[src/rtl/alu_dispatch_ctrl.sv]
// alu_dispatch_ctrl: in-order FIFO scheduler feeding the two-slot ALU
// reservation station. Instructions from the decoder are buffered here and
// issued one per cycle to whichever slot is free. When both slots are free,
// the slot not used last is chosen. A per-slot reservation bit covers the
// cycle between loading a slot and that slot reporting busy.
module alu_dispatch_ctrl #(
  parameter int ADDR_W  = 32,
  parameter int OP_W    = 6,
  parameter int TAG_W   = 4,
  parameter int WORD_W  = 32,
  parameter int RADDR_W = 5,
  parameter int DEPTH   = 4
) (
  input  logic               clk,
  input  logic               rst,
  input  logic               rdy,
  input  logic               flush,
  input  logic               in_valid,
  output logic               in_ready,
  input  logic [ADDR_W-1:0]  in_pc,
  input  logic [OP_W-1:0]    in_op,
  input  logic [TAG_W-1:0]   in_tagx,
  input  logic [TAG_W-1:0]   in_tagy,
  input  logic [TAG_W-1:0]   in_tagw,
  input  logic [WORD_W-1:0]  in_datax,
  input  logic [WORD_W-1:0]  in_datay,
  input  logic [RADDR_W-1:0] in_addrw,
  input  logic [1:0]         slot_busy,
  output logic               en0,
  output logic               en1,
  output logic [ADDR_W-1:0]  out_pc,
  output logic [OP_W-1:0]    out_op,
  output logic [TAG_W-1:0]   out_tagx,
  output logic [TAG_W-1:0]   out_tagy,
  output logic [TAG_W-1:0]   out_tagw,
  output logic [WORD_W-1:0]  out_datax,
  output logic [WORD_W-1:0]  out_datay,
  output logic [RADDR_W-1:0] out_addrw,
  output logic [31:0]        disp_cnt,
  output logic [31:0]        stall_cnt
);

  localparam int PTR_W = $clog2(DEPTH);
  localparam int CNT_W = PTR_W + 1;
  localparam int ENT_W = ADDR_W + OP_W + 3*TAG_W + 2*WORD_W + RADDR_W;

  logic [ENT_W-1:0] mem [DEPTH];
  logic [PTR_W-1:0] wr_ptr;
  logic [PTR_W-1:0] rd_ptr;
  logic [CNT_W-1:0] count;

  logic [ENT_W-1:0] in_ent;
  logic [ENT_W-1:0] head_ent;
  logic [ENT_W-1:0] out_ent;

  logic [1:0] resv;
  logic [1:0] resv_nxt;
  logic [1:0] free;
  logic       last;
  logic       push;
  logic       pop;
  logic       stall;
  logic       sel;
  logic       active;

  assign in_ent   = {in_pc, in_op, in_tagx, in_tagy, in_tagw, in_datax, in_datay, in_addrw};
  assign head_ent = mem[rd_ptr];
  assign {out_pc, out_op, out_tagx, out_tagy, out_tagw, out_datax, out_datay, out_addrw} = out_ent;

  // Handshake, slot availability and the issue/stall decision for this edge
  always_comb begin
    in_ready = rst & rdy & ~flush & (count < CNT_W'(DEPTH));
    push     = in_valid & in_ready;
    free     = ~slot_busy & ~resv;
    active   = rdy & ~flush & (count != '0);
    pop      = active & (|free);
    stall    = active & (free == 2'b00);
    sel      = (free == 2'b11) ? ~last : free[1];
    resv_nxt = {pop & sel, pop & ~sel} | (resv & ~slot_busy);
  end

  // Entry storage; only written on an accepted push, so it needs no reset
  always_ff @(posedge clk) begin
    if (push) begin
      mem[wr_ptr] <= in_ent;
    end
  end

  // FIFO pointers and occupancy; flush and reset both empty the queue
  always_ff @(posedge clk) begin
    if (!rst || flush) begin
      wr_ptr <= '0;
      rd_ptr <= '0;
      count  <= '0;
    end else begin
      if (push) wr_ptr <= wr_ptr + PTR_W'(1);
      if (pop)  rd_ptr <= rd_ptr + PTR_W'(1);
      case ({push, pop})
        2'b10:   count <= count + CNT_W'(1);
        2'b01:   count <= count - CNT_W'(1);
        default: count <= count;
      endcase
    end
  end

  // Registered load strobes and operand bundle; the bundle holds between issues
  always_ff @(posedge clk) begin
    if (!rst) begin
      en0     <= 1'b0;
      en1     <= 1'b0;
      out_ent <= '0;
    end else begin
      en0 <= pop & ~sel;
      en1 <= pop & sel;
      if (pop) begin
        out_ent <= head_ent;
      end
    end
  end

  // Slot reservations, round-robin history and activity counters
  always_ff @(posedge clk) begin
    if (!rst) begin
      resv      <= 2'b00;
      last      <= 1'b1;
      disp_cnt  <= '0;
      stall_cnt <= '0;
    end else begin
      resv <= resv_nxt;
      if (pop) begin
        last     <= sel;
        disp_cnt <= disp_cnt + 32'd1;
      end
      if (stall) begin
        stall_cnt <= stall_cnt + 32'd1;
      end
    end
  end

endmodule

[config.mk]
export PLATFORM = ihp-sg13g2
export DESIGN_NAME = alu_dispatch_ctrl
export DESIGN_NICKNAME = d
export VERILOG_FILES = /design/src/rtl/alu_dispatch_ctrl.sv
export SDC_FILE = /design/constraint.sdc
export NUM_CORES = 1
export LEC_CHECK = 0
export ABC_AREA = 1
export BUFFER_PORTS_ARGS = -buffer_cell sg13g2_buf_2
export CORE_MARGIN = 18
export CORE_UTILIZATION = 55
export CTS_CLUSTER_DIAMETER = 60
export DETAILED_ROUTE_END_ITERATION = 8
export GPL_ROUTABILITY_DRIVEN = 0
export PLACE_DENSITY = 0.81
export REMOVE_ABC_BUFFERS = 1
export SLEW_MARGIN = 20
export SYNTH_ARGS = -nofsm -noshare
export SYNTH_HDL_FRONTEND = slang
export SYNTH_SLANG_ARGS = --single-unit
[constraint.sdc]
create_clock -name clk -period 2.86 [get_ports clk]
set_input_delay 0 -clock clk [delete_from_list [all_inputs] [get_ports clk]]
set_output_delay 0 -clock clk [all_outputs]
set_load 0.005 [all_outputs]
Word level (Yosys, flattened, before mapping)
Memory sizes are Yosys's and may differ from the RTL's. A register that Yosys moved wholly into a read port is not among the register bits.
Cells that the tools add are included.
{"block": "totals", "n_memories": 1, "out_inout_bits": 186, "elab_cells": 49, "inputBits": 126, "regBits": 76, "ram_bits": 476}
{"name": "mem", "depth": 4, "width": 119, "rd": 1, "rd_clocked_by_memory_dff": 1, "write_ports": 1, "line": "47", "text": "logic [ENT_W-1:0] mem [DEPTH];"}
{"block": "classes", "magnitude_cmp": 1, "n_mux": 4, "bitwise": 18, "addsub": 6, "n_reduce_logical": 7, "n_eq_ne": 3}
{"operator": "$add A32 B1 Y32 const B", "count": 2}
{"operator": "$and A1 B1 Y1", "count": 10}
{"operator": "$pmux W3 S2", "count": 1}
{"operator": "$add A2 B1 Y2 const B", "count": 2}
{"operator": "$and A2 B2 Y2", "count": 2}
{"operator": "$eq A2 B2 Y1 const B", "count": 2}
{"operator": "$not A2 Y2", "count": 2}
{"operator": "$add A3 B1 Y3 const B", "count": 1}
{"operator": "$lt A3 B3 Y1 const B", "count": 1}
{"operator": "$mux W1", "count": 3}
{"operator": "$not A1 Y1", "count": 3}
{"operator": "$reduce_bool A3 Y1", "count": 1}
{"operator": "$sub A3 B1 Y3 const B", "count": 1}
{"operator": "$eq A2 B1 Y1 const B", "count": 1}
{"operator": "$logic_not A1 Y1", "count": 2}
{"operator": "$logic_not A2 Y1", "count": 1}
{"operator": "$or A2 B2 Y2", "count": 1}
{"operator": "$reduce_bool A2 Y1", "count": 1}
{"operator": "$reduce_or A2 Y1", "count": 1}
{"operator": "$logic_or A1 B1 Y1", "count": 1}

Longest topological paths before layout
Gate-level depths: netlist (run 1).
{"block": "logic_depth", "word_depth": 7, "ltp_mapped": 17, "mapped_depth_nobuf": 17}

Worst setup path after synthesis (run 1)
No wires, ideal clock.
{"block": "synth_path", "path_type": "reg-to-reg", "startpoint": "reg disp_cnt[10]", "endpoint": "reg disp_cnt[30]", "setup_slack_ns": 1.293, "path_stages_with_launch": 14, "required_ns": 2.739, "path_buffers": 2, "arrival_ns": 1.446, "period_less_slack_ns": 1.567, "cell_sequence": "dfrbpq_1 -> nand2_1 -> nor3_1 -> nand3_1 -> nor3_2 -> nand4_1 -> buf_2 -> nor3_2 -> nand3_1 -> buf_2 -> nor3_2 -> nand2_2 -> nand2b_1 -> nor2b_1"}
{"block": "synth_between", "elab_chain_cells": 1}
{"element": "from (decl)", "line": "39", "text": "output logic [31:0] disp_cnt,"}
{"element": "from (signal assigned)", "line": "132", "text": "disp_cnt <= disp_cnt + 32'd1;"}
{"element": "$add A32 B1 Y32", "line": "132"}
Every way passes these cells.
A chain may end at the register's enable or synchronous reset.

Final worst setup path (run 1)
{"block": "layout_path", "startpoint": "in rst", "endpoint": "mem mem[1][75] (netlist bit)"}
{"block": "layout_between", "elab_chain_cells": 6}
{"element": "from (decl)", "line": "15", "text": "input logic rst,"}
{"element": "$and A1 B1 Y1 (3 in series)", "line": "72", "text": "in_ready = rst & rdy & ~flush & (count < CNT_W'(DEPTH));"}
{"element": "$and A1 B1 Y1", "line": "73", "text": "push = in_valid & in_ready;"}
{"element": "$mux W1", "line": "84", "text": "if (push) begin"}
{"element": "$mux W1 (not written as such)", "line": "85", "text": "mem[wr_ptr] <= in_ent;"}
{"element": "to (decl)", "line": "47"}
Every way passes these cells.

==> qor.yml, run 1 <==
status: "complete, but fails checks"
failed_checks: "fanout limit"
floorplan.die_area_um2: 123000
period_needed_ps: 2220
grt_antenna_before_repair: 0
power_switching_mw: 3.61
max-cap-violations: 0
placement.io_buffers: 311
synthDominantCellAreaShare: 0.604
r2r_setup_slk_ps: 850
start_util: 0.560
power.internal_mw: 19.5
ioPinCount: 312
cellPowerDensity_nw_per_um2: 328
postSynthCellCount: 3391
detailedPlacementHpwl_um: 81200
wl_metal2_um: 60500
tritoncts.num_buffers: 105
final_common_cell: "sg13g2_o21ai_1"
cts_setup_buffers: 0
yosys-top-cells-area: "sg13g2_dfrbpq_1 (60%), sg13g2_o21ai_1 (16%), sg13g2_nand2_1 (6.9%)"
vias_in_the_first_global_route: 26215
routed_wire_length_per_instance_um: 23.5
dieWidth_um: 351
yosysUniqueCellTypes: 29
mappedNetlistArea_um2: 54400
clock_latency_reported_for_the_late_side_of_the_worst_skew_pair_ps: 350
worstPathArrival_ps: 2430
antenna_cells_inserted: 0
clkSinkCount: 671
area_delta_synth_final_pct: 29.5
worst_slew_margin_rel: 0.784
length_of_routed_metal4_wiring_um: 3720
fanout_violations: 1
drc_violation_count_after_routing: 0
max_stage_delay_ps: 440
worst_setup_path_start_kind: "primary input"
tapcell.inserted: 0
clockBufferDepth: 3
routed_wl_um: 112000
drt_pass1_iterations: 5
critical_path_class: "primary input to register"
synth.avg_cell_area_um2: 16.1
fmaxAchievable_mhz: 450
final_min_period_over_clock_period: 0.778
num-nets-final: 4861
clk_root_buf: "sg13g2_buf_16"
tritoncts: "built"
rsz0062_at_grt: "false"
first_pass_grt_wire_length_um: 174000
share_seq_of_total_power: 0.580
placeable_core_region_um2: 97300
htree_levels: 4
crit_path_frequent_cell: "sg13g2_buf_1"
fill_cell_instance_count_of_the_final_layout: 4205
overall_power_after_layout_mw: 23.1
via_count: 26045
rows: 82
max-vdd-ir-drop_v: 0.00756
vias_per_cell: 5.47
synth.ff_latch_count: 671
stdcell_count: 4759
cp.buffers_inverters: 6
hold_viol_final: 0
switching_share: 0.156
critPathCaptureType: "register"
worst_ep_required_time_ps: 3070
grt_util_all_layers: 0.117
power.share.clock: 0.377
number_of_warnings_printed_during_yosys_synthesis: 1
gr-total-overflow: 0
placed_cells: 4501
ys_dominant_reg_cell: "sg13g2_dfrbpq_1"
setup_violations: 0
post_route_cells_drive_above_1_share: 0.101
die-height_um: 351
max_slew.worst_pin.slew_ps: 541
skew_ps: 11.0
p_comb_frac: 0.043
leakage_nw: 2170
seq_area_frac_synth: 0.604
mostFrequentLayoutCells: "sg13g2_o21ai_1 (955), sg13g2_dfrbpq_1 (671), sg13g2_tiehi (671)"
synth_top_area_cell: "sg13g2_dfrbpq_1"
initialDrtViolationCount: 1439
path_cells: "dlygate4sd3_1 > buf_2 > inv_1 > nor3_1 > nand2_1 > nor2_1 > nand2_1 > buf_1 > buf_1 > buf_1 > o21ai_1"
worst_hold_path_type: "primary input to register"
detail-route-antenna-nets: 0
metal3_layer_wire_length_in_the_routed_design_um: 47600
max_stage_delay_cell_worst_path: "sg13g2_nand2_1"
critPathMaxFanout: 8
hold_buffers: 127
clock_pin_slew_worst_setup_and_hold_paths_ps: 20
largest_net_degree_at_the_start_of_global_routing: 17
timing.final.max_slew_violations: 0
critical_path.top_delay_family: "buffers and inverters"
cts_resized: 0
==> cell usage after synthesis, types with 2 or more instances <==
cell               n
sg13g2_o21ai_1   955
sg13g2_dfrbpq_1  671
sg13g2_nand2_1   521
sg13g2_inv_1     409
sg13g2_a21oi_1   249
sg13g2_buf_1     231
sg13g2_nor2_1    201
sg13g2_nor3_1     68
sg13g2_nand3_1    15
sg13g2_nor2b_1    13
sg13g2_buf_2      12
sg13g2_nand4_1     9
sg13g2_and2_1      6
sg13g2_nand2_2     5
sg13g2_nor2_2      4
sg13g2_nor3_2      4
sg13g2_nand2b_1    3
sg13g2_inv_2       2
sg13g2_nand2b_2    2
sg13g2_nor4_1      2
==> registers in the layout, indices dropped and copies added (netlist names) <==
register,count
mem,476
out_ent,119
disp_cnt,32
stall_cnt,32
count,3
rd_ptr,2
resv,2
wr_ptr,2
en0,1
en1,1
last,1
==> worst paths after layout <==
kind	startpoint	end	cells past startpoint
worst max register to register	count[0]	disp_cnt[30]	11
worst min-delay path	slot_busy[0]	resv[0]	5
worst min register to register	out_ent[60]	out_ent[60]	2
worst max-delay path	rst	mem[1][75]	11
==> layer usage <==
metal / global-route usage / vias up / share of wire
Metal1: - / 13662 / -
Metal2: 0.295 / 11750 / 0.54
Metal4: 0.00216 / 4 / 0.033
Metal3: 0.180 / 629 / 0.43
Metal5: 0 / - / 0.000098
==> power by group through the flow <==
| stage | clock network [mW] | registers [mW] | logic [mW] |
|---|---|---|---|
| floorplan | 0 | 13.4 | 0.582 |
| global placement | 0 | 13.5 | 0.825 |
| detailed placement | 0 | 13.5 | 0.850 |
| CTS | 8.73 | 13.4 | 0.969 |
| global route | 9.09 | 13.4 | 1.12 |
| finish | 8.71 | 13.4 | 0.997 |
==> worst min-delay path, cell delays in order <==
cell	delay [ps]
sg13g2_dlygate4sd3_1	340
sg13g2_buf_2	70
sg13g2_inv_1	40
sg13g2_nand2_1	40
sg13g2_a21oi_1	50
==> cells by family after synthesis <==
logic type | after synthesis | share of synthesized area
compound gates | 1206 | 0.201
flops | 671 | 0.604
buf+inv | 656 | 0.0744
simple gates | 857 | 0.121
other cells | 1 | 0.000133
==> cell type report <==
cell class	instances	area [µm²]	share of cell area
Timing Repair Buffer	811	7700	0.109
Tie cell	671	4870	0.0691
Multi-Input combinational cell	2063	17500	0.248
Inverter	412	2250	0.0319
Clock inverter	15	92.5	0.00131
Clock buffer	116	5220	0.0740
Sequential cell	671	32900	0.466
==> per-stage QoR <==
step                TNS (ps)  hold WS [ps]  cell area, µm²   util  setup WS [ps]
floorplan           -1613000          71.0           57500      -          -3360
global placement           0           214           63100  0.649            693
detailed placement         0           218           63100  0.649            606
CTS                        0           172           70500  0.725            590
global route               0           197           70500  0.725            348
finish                     0           241           70500  0.725            636
(Power assumes the default switching activity.)
==> run 2: changes to the inputs <==
- ABC_AREA: 1 -> 0
- clock period: 2.86 -> 2.1 ns (I/O delays scaled with it)
==> qor.yml, run 2 <==
max_slew.worst_pin.slew_ps: 610  # +69.1 ps
dieWidth_um: 353  # +0.66%
reg.largest.list: "mem x476, out_ent x119"
max_stage_delay_ps: 480  # +40 ps
final_min_period_over_clock_period: 0.854
mostFrequentLayoutCells: "sg13g2_dfrbpq_1 (671), sg13g2_tiehi (671), sg13g2_mux2_1 (480)"
clock_latency_reported_for_the_late_side_of_the_worst_skew_pair_ps: 350  # about the same
max-vdd-ir-drop_v: 0.0182  # +140%
grt_util_all_layers: 0.110  # -0.00697
antenna_cells_inserted: 0  # unchanged
yosys.cell_count.top_type: "sg13g2_dfrbpq_1"
placeable_core_region_um2: 99200  # +2.0%
worst_hold_path_type: "primary input to register"
largest_net_degree_at_the_start_of_global_routing: 17  # unchanged
seq_area_frac_synth: 0.595  # -0.00873
gr-total-overflow: 0  # unchanged
grt_use_metal2: 0.251  # -0.0442
skew_ps: 14.0  # +2.93 ps
clock_pin_slew_worst_setup_and_hold_paths_ps: 30  # about the same
tritoncts.num_buffers: 109  # +3.8%
multi_input_comb_area_um2: 19300  # +9.9%
grt_most_used_layer: "Metal2"
dpl_cell_area_um2: 61900  # -1.9%
length_of_routed_metal4_wiring_um: 1370  # -63%
synth.ff_latch_count: 671  # unchanged
fin_util: 0.701  # -0.0239
post_route_cells_drive_above_1_share: 0.152  # +0.0518
final-seq-area_um2: 32900  # unchanged
start_util: 0.557  # -0.00289
registers.top_by_ff_count: "mem"
overall_power_after_layout_mw: 32.2  # +39%
stdcell_count: 3425  # -28%
placement.io_buffers: 311  # unchanged
grt.metal4_usage: 0.0000337  # -0.00213
max_stage_delay_cell_worst_path: "sg13g2_nor2_1"
die-height_um: 353  # +0.66%
detailedPlacementHpwl_um: 79100  # -2.7%
worst_slew_margin_rel: 0.757  # -0.0275
critPathMaxFanout: 8  # unchanged
failed_checks: "fanout limit"
worst_slack_ps: 307  # -330 ps
drt_pass1_iterations: 5  # unchanged
worst_ep_required_time_ps: 2320  # -750 ps
cellPowerDensity_nw_per_um2: 462  # +41%
path_cells: "nor2b_1 > and3_2 > nand2_2 > nor2_1 > buf_4 > buf_8 > mux2_1"
rows: 83  # +1.2%
routed_wire_length_per_instance_um: 31.0  # +32%
synth_common_cells: "sg13g2_dfrbpq_1 (671), sg13g2_mux2_1 (480), sg13g2_nand2_1 (259)"
first_pass_grt_wire_length_um: 161000  # -7.4%
clockBufferDepth: 3  # unchanged
pre_cts_slack_ps: 283  # -323 ps
fanout_violations: 1  # unchanged
routed_wl_um: 106000  # -5.1%
floorplan.die_area_um2: 125000  # +1.3%
postSynthCellCount: 2131  # -37%
area_delta_synth_final_pct: 25.9
critPathCaptureType: "register"
design_area_um2: 69600  # -1.4%
setup_violations: 0  # unchanged
mappedNetlistArea_um2: 55200  # +1.5%
leakage_nw: 2420  # +12%
rsz0062_at_grt: "false"
fmaxAchievable_mhz: 558
grt.metal3_usage: 0.193  # +0.0123
cp.buffers_inverters: 2  # -4
fin_hold_ws_ps: 122  # -119 ps
grt_antenna_before_repair: 1  # +1
hold_viol_final: 0  # unchanged
via_count: 19329  # -26%
ioPinCount: 312  # unchanged
yosysUniqueCellTypes: 39  # +34%
tritoncts: "built"
vias_in_the_first_global_route: 21302  # -19%
worst_setup_path_start_kind: "register"
final.setup.tns_ps: 0  # unchanged
synthDominantCellAreaShare: 0.595  # -0.00873
largest_reg_flops: 476  # unchanged
timing.final.max_slew_violations: 0  # unchanged
initialDrtViolationCount: 917  # -36%
drc_violation_count_after_routing: 0  # unchanged
max-cap-violations: 0  # unchanged
clkSinkCount: 671  # unchanged
synth_top_area_cell: "sg13g2_dfrbpq_1"
fill_cell_instance_count_of_the_final_layout: 3967  # -5.7%
vias_per_cell: 5.64  # +3.1%
tapcell.inserted: 0  # unchanged
detail-route-antenna-nets: 0  # unchanged
critical_path_class: "register to register"
yosys-top-cells-area: "sg13g2_dfrbpq_1 (60%), sg13g2_mux2_1 (16%), sg13g2_mux4_1 (8.2%)"
worstPathArrival_ps: 2020  # -410 ps
ys_dominant_reg_cell: "sg13g2_dfrbpq_1"
period_needed_ps: 1790
placed_cells: 3159  # -30%
metal3_layer_wire_length_in_the_routed_design_um: 51300  # +7.7%
status: "complete, but fails checks"
cts_setup_buffers: 0  # unchanged
critical_path.top_delay_family: "simple AND/OR/NAND/NOR gates"
htree_levels: 4  # unchanged
num-nets-final: 3521  # -28%
clk_root_buf: "sg13g2_buf_16"
synth.avg_cell_area_um2: 25.9  # +61%
number_of_warnings_printed_during_yosys_synthesis: 1  # unchanged
wl_metal2_um: 53400  # -12%
==> run 2: cell types whose count changed in the layout (fill, tap and decap cells not counted), moves of 27 or more <==
cell,delta
sg13g2_a21oi_1,-110
sg13g2_buf_1,-190
sg13g2_nor3_1,-62
sg13g2_nand2_1,-262
sg13g2_o21ai_1,-933
sg13g2_inv_1,-397
sg13g2_mux2_1,+480
sg13g2_nor2_1,-139
sg13g2_mux4_1,+119
sg13g2_xnor2_1,+27
==> run 2: power by group <==
group,internal [mW],switching (mW)
Sequential,18.1,0.221
Combinational,0.894,0.610
Clock,8.35,3.98
Total,27.3,4.82
==> run 2: final timing paths <==
check | from | endpoint | slack (ps) | cells after the start
max | count[2] | mem[1][2] | 310 | 7
min | rdy | wr_ptr[0] | 120 | 5
max reg2reg | count[2] | mem[1][2] | 310 | 7
min reg2reg | out_ent[107] | out_ent[107] | 290 | 2
==> run 2: metal layers <==
metal / vias to the layer above / part of all wire
Metal1: 10153 / -
Metal4: 6 / 0.013
Metal3: 289 / 0.48
Metal2: 8881 / 0.50
Metal5: - / 0.00039
==> run 2: tightest hold or removal path: cells and delay by family <==
family	cells	cell delay, ps
and+or+nand+nor	3	270
buffers and inverters	1	80
xor gates and xnor gates	1	80
==> run 2: final cells by class <==
type | instances | share of cell area
clock buffers | 125 | 0.0787
clock inverters | 16 | 0.00143
inverters | 12 | 0.000939
multi-input cells | 1268 | 0.277
flip-flops and latches | 671 | 0.473
tie cells | 671 | 0.0700
repair buffers | 662 | 0.0994
==> run 2: cell families after synthesis <==
| family | share of synthesized area |
|---|---|
| flip-flops | 0.595 |
| multiplexers | 0.240 |
| AND/OR/NAND/NOR | 0.0687 |
| buffers and inverters | 0.0563 |
| AO/OA/AOI/OAI | 0.0272 |
| XOR/XNOR | 0.0129 |
| other | 0.000131 |
==> run 2: timing repair <==
item                                   CTS  global route
endpoints found under the hold margin  489             0
hold buffers                           125             0
gates resized for setup                  0             0
==> run 3: changes to the inputs <==
- BUFFER_PORTS_ARGS: -buffer_cell sg13g2_buf_2 -> -buffer_cell sg13g2_buf_4
==> qor.yml, run 3 (synthesis gave the netlist of run 2 again) <==
status: "complete, but fails checks"
failed_checks: "fanout limit"
routed_wl_um: 106000  # -0.58%
worst_setup_path_start_kind: "register"
clkSinkCount: 671  # unchanged
tritoncts: "built"
rsz0062_at_grt: "false"
vias_per_cell: 5.64  # about the same
critPathMaxFanout: 8  # unchanged
die-height_um: 353  # unchanged
detailedPlacementHpwl_um: 79400  # +0.41%
routed_wire_length_per_instance_um: 30.8  # -0.70%
htree_levels: 4  # unchanged
max_stage_delay_cell_worst_path: "sg13g2_nor3_2"
num-nets-final: 3528  # +0.20%
switching_share: 0.149  # -0.000843
placement.io_buffers: 311  # unchanged
cellPowerDensity_nw_per_um2: 449  # -2.9%
critical_path_class: "register to register"
floorplan.die_area_um2: 125000  # unchanged
clock_pin_slew_worst_setup_and_hold_paths_ps: 20  # about the same
stdcell_count: 3429  # +0.12%
clock_latency_reported_for_the_late_side_of_the_worst_skew_pair_ps: 350  # about the same
area_delta_synth_final_pct: 28.6
clockBufferDepth: 3  # unchanged
final.setup.tns_ps: 0  # unchanged
leakage_nw: 2370  # -2.2%
path_cells: "nor2b_1 > nand3_1 > nor3_2 > buf_2 > buf_1 > mux2_1"
dieWidth_um: 353  # unchanged
share_seq_of_total_power: 0.575  # +0.005
fanout_violations: 1  # unchanged
setup_violations: 0  # unchanged
critPathCaptureType: "register"
tapcell.inserted: 0  # unchanged
largest_net_degree_at_the_start_of_global_routing: 17  # unchanged
cts_resized: 0  # unchanged
mostFrequentLayoutCells: "sg13g2_dfrbpq_1 (671), sg13g2_tiehi (671), sg13g2_mux2_1 (480)"
detail-route-antenna-nets: 0  # unchanged
max-cap-violations: 0  # unchanged
worst_slew_margin_rel: 0.831  # +0.0742
first_pass_grt_wire_length_um: 162000  # +0.18%
final-seq-area_um2: 32900  # unchanged
post_route_cells_drive_above_1_share: 0.146  # -0.00689
via_count: 19352  # +0.12%
p_comb_frac: 0.049  # +0.002
final_min_period_over_clock_period: 0.856  # +0.00159
fmaxAchievable_mhz: 557  # -0.19%
antenna_cells_inserted: 0  # unchanged
worstPathArrival_ps: 2010  # about the same
power.share.clock: 0.377  # -0.007
max_slew.worst_pin.slew_ps: 424  # -186 ps
placeable_core_region_um2: 99200  # unchanged
largest_reg_flops: 476  # unchanged
skew_ps: 10.6  # -3.37 ps
max_stage_delay_ps: 350  # -130 ps
fill_cell_instance_count_of_the_final_layout: 3876  # -2.3%
max-vdd-ir-drop_v: 0.00738  # -60%
placed_cells: 3166  # +0.22%
initialDrtViolationCount: 816  # -11%
grt_antenna_before_repair: 1  # unchanged
overall_power_after_layout_mw: 31.9  # -0.89%
wl_metal2_um: 52900  # -0.96%
worst_ep_required_time_ps: 2320  # about the same
metal3_layer_wire_length_in_the_routed_design_um: 51200  # -0.15%
clk_root_buf: "sg13g2_buf_16"
vias_in_the_first_global_route: 21436  # +0.63%
tritoncts.num_buffers: 107  # -1.8%
hold_viol_final: 0  # unchanged
ioPinCount: 312  # unchanged
period_needed_ps: 1800  # +3.35 ps
grt_util_all_layers: 0.109  # -0.000449
reg.largest.list: "mem x476, out_ent x119"
registers.top_by_ff_count: "mem"
multi_input_comb_area_um2: 19300  # unchanged
power.internal_mw: 27.1  # -0.80%
timing.final.max_slew_violations: 0  # unchanged
gr-total-overflow: 0  # unchanged
length_of_routed_metal4_wiring_um: 1360  # -0.66%
rows: 83  # unchanged
drt_pass1_iterations: 5  # unchanged
power_switching_mw: 4.75  # -1.5%
drc_violation_count_after_routing: 0  # unchanged
start_util: 0.557  # unchanged
worst_hold_path_type: "primary input to register"
[run 3: critical path, delay by kind of cell, from the launching register on]
family        cells  cell delay (ps)
simple gates      3              730
buf+inv           2              510
flops             1              190
mux               1              230
[run 3: final timing paths]
path                             startpoint     endpoint  slack, ps  cells after the start
worst max-delay path               count[2]   mem[0][92]        300                      6
worst min-delay path                    rdy          en1        100                      4
worst max register to register     count[2]   mem[0][92]        300                      6
worst min register to register  out_ent[84]  out_ent[84]        300                      2
[run 3: area by class of cell]
cell class | instances | area share
flip-flops and latches | 671 | 0.463
multi-input cells | 1268 | 0.271
repair buffers | 671 | 0.120
clock buffers | 118 | 0.0744
tie cells | 671 | 0.0686
clock inverters | 18 | 0.00164
inverters | 12 | 0.000920
[run 3: metal layers]
| layer | track usage | share of wire | vias up |
|---|---|---|---|
| Metal2 | 0.252 | 0.50 | 8888 |
| Metal5 | 0 | 0.00020 | - |
| Metal4 | 0.000135 | 0.013 | 2 |
| Metal3 | 0.191 | 0.49 | 313 |
| Metal1 | - | - | 10149 |
[run 3: timing repair]
item | CTS | global route
setup buffers | 0 | 0
hold buffers | 127 | 0
endpoints found under the hold margin | 489 | 0
[run 3: power groups by stage]
stage               clock network [mW]  logic, mW  registers (mW)
finish                            12.0       1.55            18.3
global route                      12.5       1.68            18.3
CTS                               12.1       1.53            18.3
detailed placement                   0       1.34            18.4
global placement                     0       1.32            18.4
floorplan                            0      0.981            18.4
[run 3: per-stage QoR]
stage / cell area (µm²) / hold WS, ps / setup WS (ps) / utilization
2_1_floorplan: 57100 / 58.7 / -2690 / -
3_3_place_gp: 63500 / 147 / 422 / 0.640
3_5_place_dp: 63500 / 156 / 333 / 0.640
4_1_cts: 71000 / 46.7 / 295 / 0.716
5_1_grt: 71000 / 82.9 / 179 / 0.716
6_report: 71000 / 103 / 303 / 0.716
